<file path="src/rtl/btb_pkg.sv">
// Shared types for the 2-way set-associative branch target buffer:
// 2-bit direction counter encoding, entry record and counter update helper.
package btb_pkg;

    typedef enum logic [1:0] {
        SNT = 2'd0,
        WNT = 2'd1,
        WT  = 2'd2,
        ST  = 2'd3
    } ctr_e;

    // Widest PC the entry record can carry; real widths are sliced out of it.
    localparam int BTB_MAX_W = 64;

    typedef struct packed {
        logic                 valid;
        logic [BTB_MAX_W-1:0] tag;
        ctr_e                 ctr;
        logic [BTB_MAX_W-1:0] target;
    } btb_entry_t;

    function automatic ctr_e ctr_next(ctr_e cur, logic taken);
        ctr_e nxt;
        nxt = cur;
        if (taken && cur != ST) begin
            nxt = ctr_e'(cur + 2'd1);
        end else if (!taken && cur != SNT) begin
            nxt = ctr_e'(cur - 2'd1);
        end
        return nxt;
    endfunction

endpackage

</file>
<file path="src/rtl/btb_stats.sv">
// Saturating branch / hit / mispredict counters with a priority clear.
module btb_stats #(
    parameter int STAT_W = 32
) (
    input  logic              clk,
    input  logic              rst_n,
    input  logic              clr,
    input  logic              br_inc,
    input  logic              hit_inc,
    input  logic              mispr_inc,
    output logic [STAT_W-1:0] br_cnt,
    output logic [STAT_W-1:0] hit_cnt,
    output logic [STAT_W-1:0] mispr_cnt
);
    logic [STAT_W-1:0] br_q, br_d, hit_q, hit_d, mispr_q, mispr_d;

    always_comb begin
        br_d    = br_q;
        hit_d   = hit_q;
        mispr_d = mispr_q;
        if (clr) begin
            br_d    = '0;
            hit_d   = '0;
            mispr_d = '0;
        end else begin
            if (br_inc && br_q != '1)       br_d    = br_q + 1'b1;
            if (hit_inc && hit_q != '1)     hit_d   = hit_q + 1'b1;
            if (mispr_inc && mispr_q != '1) mispr_d = mispr_q + 1'b1;
        end
    end

    always_ff @(posedge clk or negedge rst_n) begin
        if (!rst_n) begin
            br_q    <= '0;
            hit_q   <= '0;
            mispr_q <= '0;
        end else begin
            br_q    <= br_d;
            hit_q   <= hit_d;
            mispr_q <= mispr_d;
        end
    end

    assign br_cnt    = br_q;
    assign hit_cnt   = hit_q;
    assign mispr_cnt = mispr_q;
endmodule

</file>
<file path="src/rtl/btb_assoc.sv">
// 2-way set-associative branch target buffer with 2-bit direction counters,
// per-set LRU, one-cycle lookup and single-cycle EX-stage update.
module btb_assoc
    import btb_pkg::*;
#(
    parameter int PC_W   = 16,
    parameter int SETS   = 64,
    parameter int STAT_W = 32
) (
    input  logic              clk,
    input  logic              rst_n,
    input  logic              en,
    input  logic              flush,
    input  logic              lk_valid,
    input  logic [PC_W-1:0]   lk_pc,
    output logic              pr_valid,
    output logic              pr_hit,
    output logic              pr_taken,
    output logic [PC_W-1:0]   pr_target,
    input  logic              up_valid,
    input  logic              up_is_br,
    input  logic [PC_W-1:0]   up_pc,
    input  logic              up_taken,
    input  logic [PC_W-1:0]   up_target,
    input  logic              up_pred_taken,
    input  logic              stat_clr,
    output logic [STAT_W-1:0] br_cnt,
    output logic [STAT_W-1:0] hit_cnt,
    output logic [STAT_W-1:0] mispr_cnt
);
    localparam int IDX_W = $clog2(SETS);
    localparam int TAG_W = PC_W - IDX_W;

    logic [1:0][SETS-1:0] valid_q, valid_d;
    logic [SETS-1:0]      lru_q, lru_d;   // lru bit = way to evict next

    logic [TAG_W-1:0] tag_mem [2][SETS];
    logic [1:0]       ctr_mem [2][SETS];
    logic [PC_W-1:0]  tgt_mem [2][SETS];
    logic [1:0]       ctr_rd_q [2];
    logic [PC_W-1:0]  tgt_rd_q [2];

    logic pr_valid_q, pr_valid_d, pr_hit_q, pr_hit_d, pr_way_q, pr_way_d;

    logic [IDX_W-1:0] lk_idx, up_idx;
    logic [TAG_W-1:0] lk_tag, up_tag;
    logic [1:0]       lk_match, up_match;
    logic             lk_way, lk_hit_use, up_way, up_hit, up_go, victim;
    logic             wr_en, wr_way;
    btb_entry_t       wr_entry;

    assign lk_idx = lk_pc[IDX_W-1:0];
    assign lk_tag = lk_pc[PC_W-1:IDX_W];
    assign up_idx = up_pc[IDX_W-1:0];
    assign up_tag = up_pc[PC_W-1:IDX_W];

    always_comb begin
        for (int w = 0; w < 2; w++) begin
            lk_match[w] = valid_q[w][lk_idx] && (tag_mem[w][lk_idx] == lk_tag);
            up_match[w] = valid_q[w][up_idx] && (tag_mem[w][up_idx] == up_tag);
        end
    end

    assign lk_way     = lk_match[1];
    assign lk_hit_use = lk_valid && en && (|lk_match);
    assign up_way     = up_match[1];
    assign up_hit     = |up_match;
    assign up_go      = up_valid && up_is_br && !flush;
    assign victim     = !valid_q[0][up_idx] ? 1'b0 :
                        !valid_q[1][up_idx] ? 1'b1 : lru_q[up_idx];
    // A not-taken miss leaves the table untouched; only hits and taken misses write.
    assign wr_en  = up_go && (up_hit || up_taken);
    assign wr_way = up_hit ? up_way : victim;

    always_comb begin
        wr_entry        = '0;
        wr_entry.valid  = 1'b1;
        wr_entry.tag    = BTB_MAX_W'(up_tag);
        wr_entry.ctr    = up_hit ? ctr_next(ctr_e'(ctr_mem[up_way][up_idx]), up_taken) : WT;
        wr_entry.target = BTB_MAX_W'(up_target);
    end

    // Update's LRU write is applied last so it overrides a same-set lookup hit.
    always_comb begin
        valid_d = valid_q;
        lru_d   = lru_q;
        if (lk_hit_use) lru_d[lk_idx] = ~lk_way;
        if (wr_en) begin
            valid_d[wr_way][up_idx] = 1'b1;
            lru_d[up_idx]           = ~wr_way;
        end
        if (flush) begin
            valid_d = '0;
            lru_d   = '0;
        end
    end

    always_comb begin
        pr_valid_d = lk_valid;
        pr_hit_d   = lk_hit_use && !flush;
        pr_way_d   = lk_way;
    end

    always_ff @(posedge clk or negedge rst_n) begin
        if (!rst_n) begin
            valid_q    <= '0;
            lru_q      <= '0;
            pr_valid_q <= 1'b0;
            pr_hit_q   <= 1'b0;
            pr_way_q   <= 1'b0;
        end else begin
            valid_q    <= valid_d;
            lru_q      <= lru_d;
            pr_valid_q <= pr_valid_d;
            pr_hit_q   <= pr_hit_d;
            pr_way_q   <= pr_way_d;
        end
    end

    // Payload arrays: synchronous read returns pre-write contents on a same-set collision.
    always_ff @(posedge clk) begin
        for (int w = 0; w < 2; w++) begin
            ctr_rd_q[w] <= ctr_mem[w][lk_idx];
            tgt_rd_q[w] <= tgt_mem[w][lk_idx];
        end
        if (wr_en) begin
            tag_mem[wr_way][up_idx] <= wr_entry.tag[TAG_W-1:0];
            ctr_mem[wr_way][up_idx] <= wr_entry.ctr;
            if (up_taken) tgt_mem[wr_way][up_idx] <= wr_entry.target[PC_W-1:0];
        end
    end

    assign pr_valid  = pr_valid_q;
    assign pr_hit    = pr_hit_q;
    assign pr_taken  = pr_hit_q && ctr_rd_q[pr_way_q][1];
    assign pr_target = pr_hit_q ? tgt_rd_q[pr_way_q] : '0;

    btb_stats #(.STAT_W(STAT_W)) u_stats (
        .clk       (clk),
        .rst_n     (rst_n),
        .clr       (stat_clr),
        .br_inc    (up_valid && up_is_br),
        .hit_inc   (lk_hit_use),
        .mispr_inc (up_valid && up_is_br && (up_pred_taken != up_taken)),
        .br_cnt    (br_cnt),
        .hit_cnt   (hit_cnt),
        .mispr_cnt (mispr_cnt)
    );
endmodule

</file>
<file path="config.mk">
export PLATFORM = asap7
export DESIGN_NAME = btb_assoc
export DESIGN_NICKNAME = d
export VERILOG_FILES = /design/src/rtl/btb_pkg.sv /design/src/rtl/btb_stats.sv /design/src/rtl/btb_assoc.sv
export SDC_FILE = /design/constraint.sdc
export NUM_CORES = 2
export LEC_CHECK = 0
export BUFFER_PORTS_ARGS = -buffer_cell BUFx2_ASAP7_75t_R
export CORE_MARGIN = 1
export CORE_UTILIZATION = 45
export CORNER = TC
export DETAILED_ROUTE_END_ITERATION = 6
export HOLD_SLACK_MARGIN = 5.0
export PLACE_DENSITY_LB_ADDON = 0.12
export SLEW_MARGIN = 0
export SYNTH_ARGS = -nofsm -noshare
export SYNTH_HDL_FRONTEND = slang
export SYNTH_SLANG_ARGS = --single-unit
</file>
<file path="constraint.sdc">
# times in ps, capacitances in fF
create_clock -name clk -period 2620 [get_ports clk]
set_input_delay 524 -clock clk [delete_from_list [all_inputs] [get_ports clk]]
set_output_delay 524 -clock clk [all_outputs]
set_load 1 [all_outputs]
</file>
<file path="asap7_excerpts/config.mk">
# From asap7/config.mk (excerpt)
# A value set with ?= is a default, which the design's own settings replace.
export DONT_USE_CELLS          = *x1p*_ASAP7* *xp*_ASAP7*
export DONT_USE_CELLS          += SDF* ICG*
export MIN_ROUTING_LAYER       ?= M2
export MIN_CLK_ROUTING_LAYER   ?= M4
export MAX_ROUTING_LAYER       ?= M7
</file>
<file path="asap7_excerpts/tech.lef">
# From asap7/lef/asap7_tech_1x_201209.lef (excerpt)
LAYER M1
  TYPE ROUTING ;
  DIRECTION VERTICAL ;
  PITCH 0.036 ;
  WIDTH 0.018 ;
END M1
LAYER M2
  TYPE ROUTING ;
  DIRECTION HORIZONTAL ;
  WIDTH 0.018 ;
  PITCH 0.045 0.036 ;
END M2
LAYER M3
  TYPE ROUTING ;
  DIRECTION VERTICAL ;
  PITCH 0.036 ;
  WIDTH 0.018 ;
END M3
LAYER M4
  TYPE ROUTING ;
  DIRECTION HORIZONTAL ;
  PITCH 0.048 ;
  WIDTH 0.024 ;
END M4
LAYER M5
  TYPE ROUTING ;
  DIRECTION VERTICAL ;
  PITCH 0.048 ;
  WIDTH 0.024 ;
END M5
LAYER M6
  TYPE ROUTING ;
  DIRECTION HORIZONTAL ;
  PITCH 0.064 ;
  WIDTH 0.032 ;
END M6
LAYER M7
  TYPE ROUTING ;
  DIRECTION VERTICAL ;
  PITCH 0.064 ;
  WIDTH 0.032 ;
  TYPE ROUTING ;
  DIRECTION VERTICAL ;
END M7
# From asap7/lef/asap7sc7p5t_28_R_1x_220121a.lef (excerpt)
SITE asap7sc7p5t
  CLASS CORE ;
  SIZE 0.054 BY 0.270 ;
END asap7sc7p5t
</file>
<file path="asap7_excerpts/setRC.tcl">
# From asap7/setRC.tcl (excerpt)
# kohm/um and fF/um, for estimates until the routed wires are extracted.
set_layer_rc -layer M2 -resistance 4.62311E-02 -capacitance 1.84542E-01
set_layer_rc -layer M3 -resistance 3.63251E-02 -capacitance 1.53955E-01
set_layer_rc -layer M4 -resistance 2.03083E-02 -capacitance 1.89434E-01
set_layer_rc -layer M5 -resistance 1.93005E-02 -capacitance 1.71593E-01
set_layer_rc -layer M6 -resistance 1.18619E-02 -capacitance 1.76146E-01
set_layer_rc -layer M7 -resistance 1.25311E-02 -capacitance 1.47030E-01
set_wire_rc -signal -resistance 3.23151E-02 -capacitance 1.73323E-01
set_wire_rc -clock -resistance 5.13971E-02 -capacitance 1.44549E-01
</file>
<file path="asap7_excerpts/cells.lib">
/* An excerpt, not the whole library; the values are those that the flow read. It holds, for a
   selection of cell families, the type with the most instances after synthesis. Some cells of the
   worst setup path after synthesis are included. Some of that path's arcs have their delay table,
   with only the index points near the path's slews and loads. Where several tables fit an arc's
   edges, the slowest sets its delay; tables that set no delay on this path are left out. Units and
   nominal conditions, the same in each file, are given once. Everything else is left out. */
/* asap7/lib/NLDM/asap7sc7p5t_AO_RVT_TT_nldm_211120.lib.gz */
library (asap7sc7p5t_AO_RVT_TT_nldm_211120) {
  delay_model : table_lookup;
  capacitive_load_unit (1,ff);
  leakage_power_unit : "1pW";
  time_unit : "1ps";
  voltage_unit : "1V";
  input_threshold_pct_fall : 50;
  input_threshold_pct_rise : 50;
  nom_temperature : 25;
  nom_voltage : 0.7;
  output_threshold_pct_fall : 50;
  output_threshold_pct_rise : 50;
  slew_lower_threshold_pct_fall : 10;
  slew_lower_threshold_pct_rise : 10;
  slew_upper_threshold_pct_fall : 90;
  slew_upper_threshold_pct_rise : 90;
  operating_conditions (PVT_0P7V_25C) {
    process : 1;
    temperature : 25;
    voltage : 0.7;
  }
  lu_table_template (delay_template_7x7_x1) {
    variable_1 : input_net_transition;
    variable_2 : total_output_net_capacitance;
  }
  cell (AO21x1_ASAP7_75t_R) {
    area : 0.08748;
    leakage_power () {
      value : 121.333;
    }
    pin (Y) {
      direction : output;
      function : "(A1 * A2) + (B)";
      max_capacitance : 46.08;
      timing () {
        related_pin : "B";
        timing_sense : positive_unate;
        timing_type : combinational;
        when : "(!A1 * A2)";
        cell_fall (delay_template_7x7_x1) {
          index_1 ("10, 20");
          index_2 ("0.72, 1.44, 2.88");
          values ( \
            "22.0584, 25.1099, 30.3734", \
            "24.6174, 27.6486, 32.9208" \
          );
        }
      }
    }
    pin (A1) {
      direction : input;
      capacitance : 0.556025;
    }
    pin (A2) {
      direction : input;
      capacitance : 0.57002;
    }
    pin (B) {
      direction : input;
      capacitance : 0.570737;
    }
  }
}
/* asap7/lib/NLDM/asap7sc7p5t_INVBUF_RVT_TT_nldm_220122.lib.gz */
library (asap7sc7p5t_INVBUF_RVT_TT_nldm_211120) {
  lu_table_template (delay_template_7x7_x1) {
    variable_1 : input_net_transition;
    variable_2 : total_output_net_capacitance;
  }
  cell (BUFx2_ASAP7_75t_R) {
    area : 0.0729;
    pin (Y) {
      direction : output;
      function : "A";
      max_capacitance : 92.16;
      timing () {
        related_pin : "A";
        timing_sense : positive_unate;
        timing_type : combinational;
        cell_rise (delay_template_7x7_x1) {
          index_1 ("20, 40");
          index_2 ("5.76, 11.52, 23.04");
          values ( \
            "31.5351, 43.0399, 65.9169", \
            "37.1229, 48.6769, 71.4952" \
          );
        }
      }
    }
    pin (A) {
      direction : input;
      capacitance : 0.534279;
    }
  }
}
/* asap7/lib/NLDM/asap7sc7p5t_SEQ_RVT_TT_nldm_220123.lib */
library (asap7sc7p5t_SEQ_RVT_TT_nldm_220123) {
  cell (DFFHQNx1_ASAP7_75t_R) {
    area : 0.2916;
    leakage_power () {
      value : 229.737;
    }
    pin (QN) {
      direction : output;
      function : "IQN";
      max_capacitance : 46.08;
    }
    pin (CLK) {
      direction : input;
      capacitance : 0.474736;
    }
    pin (D) {
      direction : input;
      capacitance : 0.558822;
    }
    ff (IQN,IQNN) {
      clocked_on : "CLK";
      next_state : "!D";
    }
  }
}
/* asap7/lib/NLDM/asap7sc7p5t_SIMPLE_RVT_TT_nldm_211120.lib.gz */
library (asap7sc7p5t_SIMPLE_RVT_TT_nldm_211120) {
  lu_table_template (delay_template_7x7_x1) {
    variable_1 : input_net_transition;
    variable_2 : total_output_net_capacitance;
  }
  cell (AND3x1_ASAP7_75t_R) {
    area : 0.08748;
    pin (Y) {
      direction : output;
      function : "(A * B * C)";
      max_capacitance : 46.08;
      timing () {
        related_pin : "C";
        timing_sense : positive_unate;
        timing_type : combinational;
        cell_rise (delay_template_7x7_x1) {
          index_1 ("10, 20, 40");
          index_2 ("0.72, 1.44");
          values ( \
            "24.2844, 28.0267", \
            "26.0358, 29.7683", \
            "28.9377, 32.7618" \
          );
        }
      }
    }
    pin (A) {
      direction : input;
      capacitance : 0.589755;
    }
    pin (B) {
      direction : input;
      capacitance : 0.553015;
    }
    pin (C) {
      direction : input;
      capacitance : 0.55229;
    }
  }
  cell (NOR2x1_ASAP7_75t_R) {
    area : 0.08748;
    leakage_power () {
      value : 82.0628;
    }
    pin (Y) {
      direction : output;
      function : "(!A * !B)";
      max_capacitance : 46.08;
    }
    pin (A) {
      direction : input;
      capacitance : 1.00136;
    }
    pin (B) {
      direction : input;
      capacitance : 1.01718;
    }
  }
  cell (OR5x1_ASAP7_75t_R) {
    area : 0.11664;
    pin (Y) {
      direction : output;
      function : "(A) + (B) + (C) + (D) + (E)";
      max_capacitance : 46.08;
      timing () {
        related_pin : "E";
        timing_sense : positive_unate;
        timing_type : combinational;
        cell_fall (delay_template_7x7_x1) {
          index_1 ("10, 20, 40");
          index_2 ("1.44, 2.88, 5.76");
          values ( \
            "51.051, 58.3369, 70.1981", \
            "52.9409, 60.2208, 72.0801", \
            "56.1852, 63.4548, 75.3126" \
          );
        }
      }
    }
    pin (A) {
      direction : input;
      capacitance : 0.516661;
    }
    pin (B) {
      direction : input;
      capacitance : 0.469667;
    }
    pin (C) {
      direction : input;
      capacitance : 0.468006;
    }
    pin (D) {
      direction : input;
      capacitance : 0.468636;
    }
    pin (E) {
      direction : input;
      capacitance : 0.505944;
    }
  }
  cell (XNOR2x2_ASAP7_75t_R) {
    area : 0.16038;
    pin (Y) {
      direction : output;
      function : "(A * B) + (!A * !B)";
      max_capacitance : 92.16;
      timing () {
        related_pin : "B";
        timing_sense : negative_unate;
        timing_type : combinational;
        when : "!A";
        cell_fall (delay_template_7x7_x1) {
          index_1 ("10, 20");
          index_2 ("1.44, 2.88");
          values ( \
            "35.6131, 39.2336", \
            "38.2382, 41.883" \
          );
        }
      }
    }
    pin (A) {
      direction : input;
      capacitance : 0.972655;
    }
    pin (B) {
      direction : input;
      capacitance : 0.940348;
    }
  }
}
</file>
# [Yosys cells after proc, flatten, opt, wreduce, memory -nomap -nowiden]
# Memories as Yosys holds them, arrays and structs flattened.
# Cells that the tools add are included.
[op_classes] add_sub_neg=5 bitwise=5 order_cmp=9 n_eq_ne=9 n_reduce_logical=31 n_mux=75
[op_table] op="1024-bit two-way mux" count=1
[op_table] op="640-bit two-way mux" count=1
[op_table] op="128-bit two-way mux" count=3
[op_table] op="64-bit two-way mux" count=4
[op_table] op="10-bit binary-select mux with 6-bit select" count=4
[op_table] op="16-bit binary-select mux with 6-bit select" count=2
[op_table] op="32-bit two-way mux" count=6
[op_table] op="64-bit bitwise mux" count=2
[op_table] op="128-bit bitwise OR" count=1
[op_table] op="32-bit by 1-bit adder with 32-bit output, second input constant" count=3
[op_table] op="16-bit demux with 6-bit select" count=1
[op_table] op="16-bit two-way mux" count=6
[op_table] op="32-bit != test, second input constant" count=3
[op_table] op="10-bit two-way mux" count=9
[op_table] op="64-bit demux with 1-bit select" count=1
[op_table] op="10-bit demux with 6-bit select" count=1
[op_table] op="10-bit equality test" count=4
[op_table] op="2-bit binary-select mux with 6-bit select" count=3
[op_table] op="1-bit binary-select mux with 6-bit select" count=5
[op_table] op="1-bit logical AND" count=21
[op_table] op="2-bit two-way mux" count=10
[op_table] op="7-bit >= comparator, second input constant" count=2
[op_table] op="6-bit by 7-bit < comparator with 1-bit output, second input constant" count=2
[op_table] op="6-bit inverter with 7-bit output" count=2
[op_table] op="other kinds (16)" count=37
[totals] mem_bits_rw=3620 output_inout_bits=115 word_cells=148 regBits=291 inputBits=58 n_memories=5
[memory_table] name="tgt_mem" depth=2 word_bits=1024 read_ports=2 rd_ports_with_merged_regs=0 wr=1 line_no="btb_assoc.sv:39" source="logic [PC_W-1:0] tgt_mem [2][SETS];"
[memory_table] name="tag_mem" depth=2 word_bits=640 read_ports=2 rd_ports_with_merged_regs=0 wr=1 line_no="btb_assoc.sv:37" source="logic [TAG_W-1:0] tag_mem [2][SETS];"
[memory_table] name="ctr_mem" depth=2 word_bits=128 read_ports=3 rd_ports_with_merged_regs=0 wr=1 line_no="btb_assoc.sv:38" source="logic [1:0] ctr_mem [2][SETS];"
[memory_table] name="tgt_rd_q" depth=2 word_bits=16 read_ports=1 rd_ports_with_merged_regs=0 wr=2 line_no="btb_assoc.sv:41" source="logic [PC_W-1:0] tgt_rd_q [2];"
[memory_table] name="ctr_rd_q" depth=2 word_bits=2 read_ports=1 rd_ports_with_merged_regs=0 wr=2 line_no="btb_assoc.sv:40" source="logic [1:0] ctr_rd_q [2];"

# [Depth between registers and ports, before layout]
[depth] ltp_word=15 mapped_depth=25 depth_no_buf=16

# [Cells and area by module]
# From an unflattened synthesis, not the netlist that was laid out.
[hier_totals] hier_cells=19261 area_unflattened_um2=2690.389
[modules_own_cells] module="btb_assoc" area_per_inst_um2=2603.726 cells_each=18637 n_inst=1 seq_area_each_um2=1128.929
[modules_own_cells] module="btb_stats" area_per_inst_um2=86.664 cells_each=624 n_inst=1 seq_area_each_um2=36.392

# [Worst setup path after synthesis]
# Ideal clock, no wire load.
[synth_path] path_kind="input -> register" from="input port up_pc[1]" to="memory tgt_mem[0][949] in the netlist's numbering" arrival_ps=1191.6 path_stages=24 t_required_ps=2602.0 path_buffers=8 setup_time_ps=18.0 slack_ps=1410.4 path_cell_list="BUFx6f BUFx12f BUFx3 BUFx3 BUFx2 NAND2x1 OA211x2 AO21x1 OAI21x1 AND5x1 AND4x1 XNOR2x2 OR4x1 OR5x1 AO31x2 NOR2x1 BUFx3 AND3x1 BUFx3 AND2x2 NAND2x1 BUFx3 NAND2x1 OA21x2"
[synth_via] elab_chain_len=11 elab_cells_between_ends=30 classes_between="order compare: 2; eq/ne: 2; mux: 19; bitwise: 1; reduce/logical: 6"
[synth_lines] element="start, declared" line_no="btb_assoc.sv:22" source="input logic [PC_W-1:0] up_pc,"
[synth_lines] element="6-bit inverter with 7-bit output (not written as such)" line_no="btb_assoc.sv:60, btb_assoc.sv:129"
[synth_lines] element="10-bit binary-select mux with 6-bit select" line_no="btb_assoc.sv:60" source="up_match[w] = valid_q[w][up_idx] && (tag_mem[w][up_idx] == up_tag);"
[synth_lines] element="10-bit two-way mux (not written as such) (2 in a row)" line_no="btb_assoc.sv:60"
[synth_lines] element="10-bit equality test" line_no="btb_assoc.sv:60"
[synth_lines] element="1-bit logical AND" line_no="btb_assoc.sv:60"
[synth_lines] element="2-bit OR reduction" line_no="btb_assoc.sv:67" source="assign up_hit = |up_match;"
[synth_lines] element="1-bit logical OR" line_no="btb_assoc.sv:72" source="assign wr_en = up_go && (up_hit || up_taken);"
[synth_lines] element="1-bit logical AND" line_no="btb_assoc.sv:72"
[synth_lines] element="1-bit two-way mux" line_no="btb_assoc.sv:126" source="if (wr_en) begin"
[synth_lines] element="1024-bit two-way mux (not written as such)" line_no="btb_assoc.sv:129" source="if (up_taken) tgt_mem[wr_way][up_idx] <= wr_entry.target[PC_W-1:0];"
[synth_lines] element="end, declared" line_no="btb_assoc.sv:39"
# Parallel ways exist; a longest one is shown, timed or not. The select of a mux whose other input is x is not followed.

# [Worst setup path in the final report]
[layout_path] from="input port up_pc[0]" to="memory tgt_mem[0][370] in the netlist's numbering"
# Same word-level chain as after synthesis.

# [Cells and area after synthesis, for the excerpt's cell types]
[synth_cells_by_type] lib_cell="DFFHQNx1" count=3618 total_area_um2=1055.009
[synth_cells_by_type] lib_cell="AO21x1" count=3588 total_area_um2=313.878
[synth_cells_by_type] lib_cell="NOR2x1" count=3057 total_area_um2=267.426
[synth_cells_by_type] lib_cell="BUFx2" count=1909 total_area_um2=139.166
[synth_cells_by_type] lib_cell="AND3x1" count=299 total_area_um2=26.157
[synth_cells_by_type] lib_cell="XNOR2x2" count=52 total_area_um2=8.340
[synth_cells_by_type] lib_cell="OR5x1" count=26 total_area_um2=3.033
[synth_cells_by_type] lib_cell="other types (45)" count=6996 total_area_um2=874.581
[synth_cells_by_type] lib_cell="total" count=19545 total_area_um2=2687.590

# [Worst setup path after synthesis, arc by arc]
# Ideal clock, no wire load.
[synth_path_start] path_kind="input -> register" input_arrival_ps=524.0
[synth_path_arcs] lib_cell="BUFx6f" arc="A to Y" edge_in_out="rise to rise" input_transition_ps=0.0 output_load_fF=9.44 arc_delay_ps=18.1
[synth_path_arcs] lib_cell="BUFx12f" arc="A to Y" edge_in_out="rise to rise" input_transition_ps=18.1 output_load_fF=9.41 arc_delay_ps=21.2
[synth_path_arcs] lib_cell="BUFx3" arc="A to Y" edge_in_out="rise to rise" input_transition_ps=12.4 output_load_fF=6.71 arc_delay_ps=25.8
[synth_path_arcs] lib_cell="BUFx3" arc="A to Y" edge_in_out="rise to rise" input_transition_ps=23.7 output_load_fF=5.85 arc_delay_ps=28.1
[synth_path_arcs] lib_cell="BUFx2" arc="A to Y" edge_in_out="rise to rise" input_transition_ps=21.5 output_load_fF=7.28 arc_delay_ps=35.0
[synth_path_arcs] lib_cell="NAND2x1" arc="B to Y" edge_in_out="rise to fall" input_transition_ps=35.5 output_load_fF=0.40 arc_delay_ps=10.6
[synth_path_arcs] lib_cell="OA211x2" arc="C to Y" edge_in_out="fall to fall" input_transition_ps=12.0 output_load_fF=0.57 arc_delay_ps=36.9
[synth_path_arcs] lib_cell="AO21x1" arc="B to Y" edge_in_out="fall to fall" input_transition_ps=12.6 output_load_fF=0.95 arc_delay_ps=23.7
[synth_path_arcs] lib_cell="OAI21x1" arc="A2 to Y" edge_in_out="fall to rise" input_transition_ps=11.5 output_load_fF=0.51 arc_delay_ps=11.2
[synth_path_arcs] lib_cell="AND5x1" arc="A to Y" edge_in_out="rise to rise" input_transition_ps=14.1 output_load_fF=0.59 arc_delay_ps=36.0
[synth_path_arcs] lib_cell="AND4x1" arc="A to Y" edge_in_out="rise to rise" input_transition_ps=15.7 output_load_fF=0.94 arc_delay_ps=30.3
[synth_path_arcs] lib_cell="XNOR2x2" arc="B to Y" edge_in_out="rise to fall" input_transition_ps=16.6 output_load_fF=1.10 arc_delay_ps=36.5
[synth_path_arcs] lib_cell="OR4x1" arc="B to Y" edge_in_out="fall to fall" input_transition_ps=10.9 output_load_fF=0.51 arc_delay_ps=34.3
[synth_path_arcs] lib_cell="OR5x1" arc="E to Y" edge_in_out="fall to fall" input_transition_ps=12.5 output_load_fF=2.68 arc_delay_ps=57.8
[synth_path_arcs] lib_cell="AO31x2" arc="A3 to Y" edge_in_out="fall to fall" input_transition_ps=30.1 output_load_fF=5.38 arc_delay_ps=34.3
[synth_path_arcs] lib_cell="NOR2x1" arc="B to Y" edge_in_out="fall to rise" input_transition_ps=22.2 output_load_fF=2.67 arc_delay_ps=21.4
[synth_path_arcs] lib_cell="BUFx3" arc="A to Y" edge_in_out="rise to rise" input_transition_ps=29.5 output_load_fF=5.27 arc_delay_ps=28.8
[synth_path_arcs] lib_cell="AND3x1" arc="C to Y" edge_in_out="rise to rise" input_transition_ps=20.0 output_load_fF=0.63 arc_delay_ps=25.6
[synth_path_arcs] lib_cell="BUFx3" arc="A to Y" edge_in_out="rise to rise" input_transition_ps=12.7 output_load_fF=7.24 arc_delay_ps=26.6
[synth_path_arcs] lib_cell="AND2x2" arc="B to Y" edge_in_out="rise to rise" input_transition_ps=25.3 output_load_fF=4.15 arc_delay_ps=31.8
[synth_path_arcs] lib_cell="NAND2x1" arc="B to Y" edge_in_out="rise to fall" input_transition_ps=23.6 output_load_fF=3.77 arc_delay_ps=21.3
[synth_path_arcs] lib_cell="BUFx3" arc="A to Y" edge_in_out="fall to fall" input_transition_ps=30.2 output_load_fF=9.90 arc_delay_ps=36.0
[synth_path_arcs] lib_cell="NAND2x1" arc="B to Y" edge_in_out="fall to rise" input_transition_ps=26.8 output_load_fF=0.57 arc_delay_ps=14.0
[synth_path_arcs] lib_cell="OA21x2" arc="B to Y" edge_in_out="rise to rise" input_transition_ps=16.0 output_load_fF=0.56 arc_delay_ps=22.1
[synth_path_end] arrival_ps=1191.6 t_required_ps=2602.0 slack_ps=1410.4

==> results.json <==
{
  "outcome": "finished with violations",
  "violations": "slew limit",
  "crit_path_max_fanout": 65,
  "worst-r2r-cell-count": 20,
  "synth.distinct_cells": 52,
  "grt_pass1_wl_mm": 134,
  "p_switching_w": 0.000954,
  "first_pass_iters": 6,
  "finalNetCount": 18691,
  "fmax_mhz": 536,
  "vias": 208541,
  "crit_path_max_incr_delay_ps": 197,
  "ys_seq_area_share_pct": 43.4,
  "clk_pin_slew_ps": 16,
  "cts_resized": 0,
  "critical_path_arrival_ps": 1992,
  "clk_latency_ps": 152,
  "antenna_left": 0,
  "synthTopCellsByArea": "DFFHQNx1 39%, AO21x1 12%, NOR2x1 10%, OA22x2 5.6%, BUFx2 5.2%",
  "grt_max_degree": 129,
  "hold_violations": 0,
  "finalCritPeriodShare_pct": 71.3,
  "final_cell_mix": "3,618 x DFFHQNx1, 3,588 x AO21x1, 3,057 x NOR2x1, 1,024 x OA22x2, 682 x OAI22x1",
  "finalSetupViolations": 0,
  "cp_top_family": "simple AND/OR/NAND/NOR gates",
  "synth_top_area_cell": "DFFHQNx1",
  "cts_tree": "done",
  "drv_cap": 0,
  "first_iter_violations": 6096,
  "reg2reg_to": "tgt_mem[0][370]$_DFFE_PP_",
  "fin_worst_skew_ps": 21.0,
  "whs_ps": 55.3,
  "cts.htree.levels": 4,
  "clockBufferDepth": 4,
  "via_per_inst": 10.5,
  "io_buffer_count": 172,
  "area_delta_synth_final_pct": 2.58,
  "slew_headroom_pct": -32.7,
  "diodes": 0,
  "crit_buf_inv": 9,
  "rrSetupSlack_ps": 1512,
  "cts_buffers": 217,
  "cp-end-kind": "register",
  "min_from": "tag_mem[1][343]$_DFFE_PP_",
  "syn_inst": 19545,
  "finalCriticalPeriod_ps": 1867,
  "combPwrFrac_pct": 10.8,
  "whs_endpoint": "tag_mem[1][343]$_DFFE_PP_",
  "routedWlPerCell_um": 5.20,
  "holdBufCountCts": 0,
  "pin_count": 173,
  "vdd_drop_max_uv": 744,
  "r2r_start": "tag_mem[1][620]$_DFFE_PP_",
  "power_frac_seq_pct": 46.4,
  "num_rows": 285,
  "hold_path_class": "reg -> reg",
  "static-leakage-power_nw": 2560,
  "synth_warnings": 1,
  "async_flop_share_pct": 7.44,
  "tightest_slew_ps": 424,
  "drive_gt1_share_pct": 22.8,
  "crit_top_cell": "BUFx3",
  "pwr-share-clk_pct": 42.8,
  "yosysTopAreaCellShare_pct": 39.3,
  "p_sw_share_pct": 24.7,
  "maxSlewViolCount": 104,
  "cp_num_cells": 23,
  "clock_sinks": 3909,
  "cp.required_ps": 2745,
  "grtUsageTotal_pct": 18.6,
  "cts_setup_buffers": 0,
  "worstSetupPathType": "in -> reg",
  "core_sq_um": 5940,
  "overflow": 0,
  "syn_area_sq_um": 2690,
  "place_congestion": 0.664,
  "grt_setup_unrepaired": "false",
  "die-area_sq_um": 6290,
  "hold_depth": 1,
  "dp_hpwl_mm": 63.4,
  "power.total_w": 0.00386,
  "final_common_cell": "DFFHQNx1",
  "fin_tns_setup_ps": 0,
  "ys.flop_type": "DFFHQNx1",
  "slowest_stage": "NAND2x1",
  "post-route-drc-count": 0,
  "path_cells": "BUFx8, BUFx3, BUFx6f, NAND2x1, BUFx3, OAI22x1, OA21x2, OAI21x1, AND4x1, XOR2x2, AND5x2, BUFx3, NAND2x1, BUFx3, AO31x2, BUFx3, NOR2x1, AND2x4, AND3x1, BUFx3, NAND2x1, BUFx3, OA21x2",
  "syn_area_per_cell_sq_um": 0.138,
  "start_kind": "primary input",
  "grt_pass1_vias": 165303,
  "powerDensity_nw_per_um2": 1400,
  "initial_core_util_pct": 45.2,
  "ys_seq_elements": 3909,
  "fillers": 28922,
  "die_h_um": 79.3,
  "routed_wl_mm": 103,
  "root_buffer": "BUFx16f",
  "intPower_w": 0.00290,
  "fp.dieW_um": 79.3
}
==> layer usage <==
metal / wire length, um / vias up / global-route usage [%]
M7: 145 / - / 0.217
M6: 369 / 27 / 0.465
M5: 5710 / 164 / 6.30
M4: 14800 / 2519 / 7.39
M3: 47600 / 18879 / 36.6
M2: 34400 / 119490 / 40.4
M1: - / 67462 / -
==> cells in the mapped netlist, types with 178 or more instances <==
cell type	number
AND4x1	343
OAI22x1	682
OA211x2	293
INVx1	440
DFFHQNx1	3618
OA21x2	490
OA33x2	409
OAI21x1	178
DFFASRHQNx1	291
AO21x1	3588
OR4x1	229
AND2x2	614
NAND2x1	677
NOR2x1	3057
AND3x1	299
OA22x2	1024
OR3x1	459
BUFx2	1909
==> power groups by stage <==
stage / sequential (W) / combinational, W / clock, W
after floorplan: 0.00185 / 0.000306 / 0
after detailed placement: 0.00185 / 0.000404 / 0
after global routing: 0.00179 / 0.000421 / 0.00169
after CTS: 0.00179 / 0.000406 / 0.00164
final: 0.00179 / 0.000417 / 0.00165
after global placement: 0.00185 / 0.000404 / 0
==> worst register-to-register path: stages (launching register included) <==
cell and delay [ps]:
DFFHQNx1 65, NAND2x1 13, OA211x2 41, AOI221x1 19, AO31x2 36, AND5x1 57
AND4x1 49, XNOR2x2 43, AND5x2 28, BUFx3 35, NAND2x1 85, BUFx3 62
AO31x2 46, BUFx3 53, NOR2x1 94, AND2x4 72, AND3x1 72, BUFx3 41
NAND2x1 47, BUFx3 71, OA21x2 63
==> state kept, by name, indices dropped and copies added (netlist names), 64 cells and up <==
register,flops
lru_q,64
valid_q,128
tag_mem,1280
tgt_mem,2048
ctr_mem,256
==> how the worst max path moves through the flow <==
stage,start,to,slack (ps)
final,up_pc[0],tgt_mem[0][370]$_DFFE_PP_,753
after global routing,up_pc[0],tgt_mem[0][606]$_DFFE_PP_,817
after CTS,up_pc[2],tgt_mem[0][143]$_DFFE_PP_,926
after detailed placement,up_pc[2],tgt_mem[0][133]$_DFFE_PP_,762
after global placement,up_pc[2],tgt_mem[0][608]$_DFFE_PP_,763
after floorplan,up_pc[1],tgt_mem[0][949]$_DFFE_PP_,1410
==> cell families (layout without fill, tap and decap cells) <==
family          after synthesis  count (layout)  synth area share (%)
other cells                   1             291               0.00163
buf+inv                    2508            1489                  6.47
xor+xnor                     65              65                 0.388
compound gates             7187            7187                  30.2
simple gates               5875            5875                  19.6
flops                      3909            3909                  43.4
==> stage by stage <==
stage	setup WS [ps]	util [%]	instances	instance area, sq um
4_1_cts	926	46.4	19814	2760
5_1_grt	817	46.4	19816	2760
2_1_floorplan	1410	-	19835	2700
3_5_place_dp	762	44.3	19412	2630
6_report	753	46.4	19816	2760
3_3_place_gp	763	44.3	19412	2630
==> final cells by class <==
| type | instances | area, sq um | share of cell area (%) |
|---|---|---|---|
| tie cells | 291 | 12.7 | 0.462 |
| flip-flops and latches | 3909 | 1170 | 42.3 |
| inverters | 442 | 19.6 | 0.712 |
| multi-input cells | 13127 | 1350 | 48.9 |
| clock buffers | 343 | 114 | 4.14 |
| clock inverters | 59 | 7.10 | 0.258 |
| repair buffers | 645 | 60.4 | 2.19 |
| well taps | 1000 | 29.2 | 1.06 |
No activity file was read; power rests on OpenSTA's default activity.
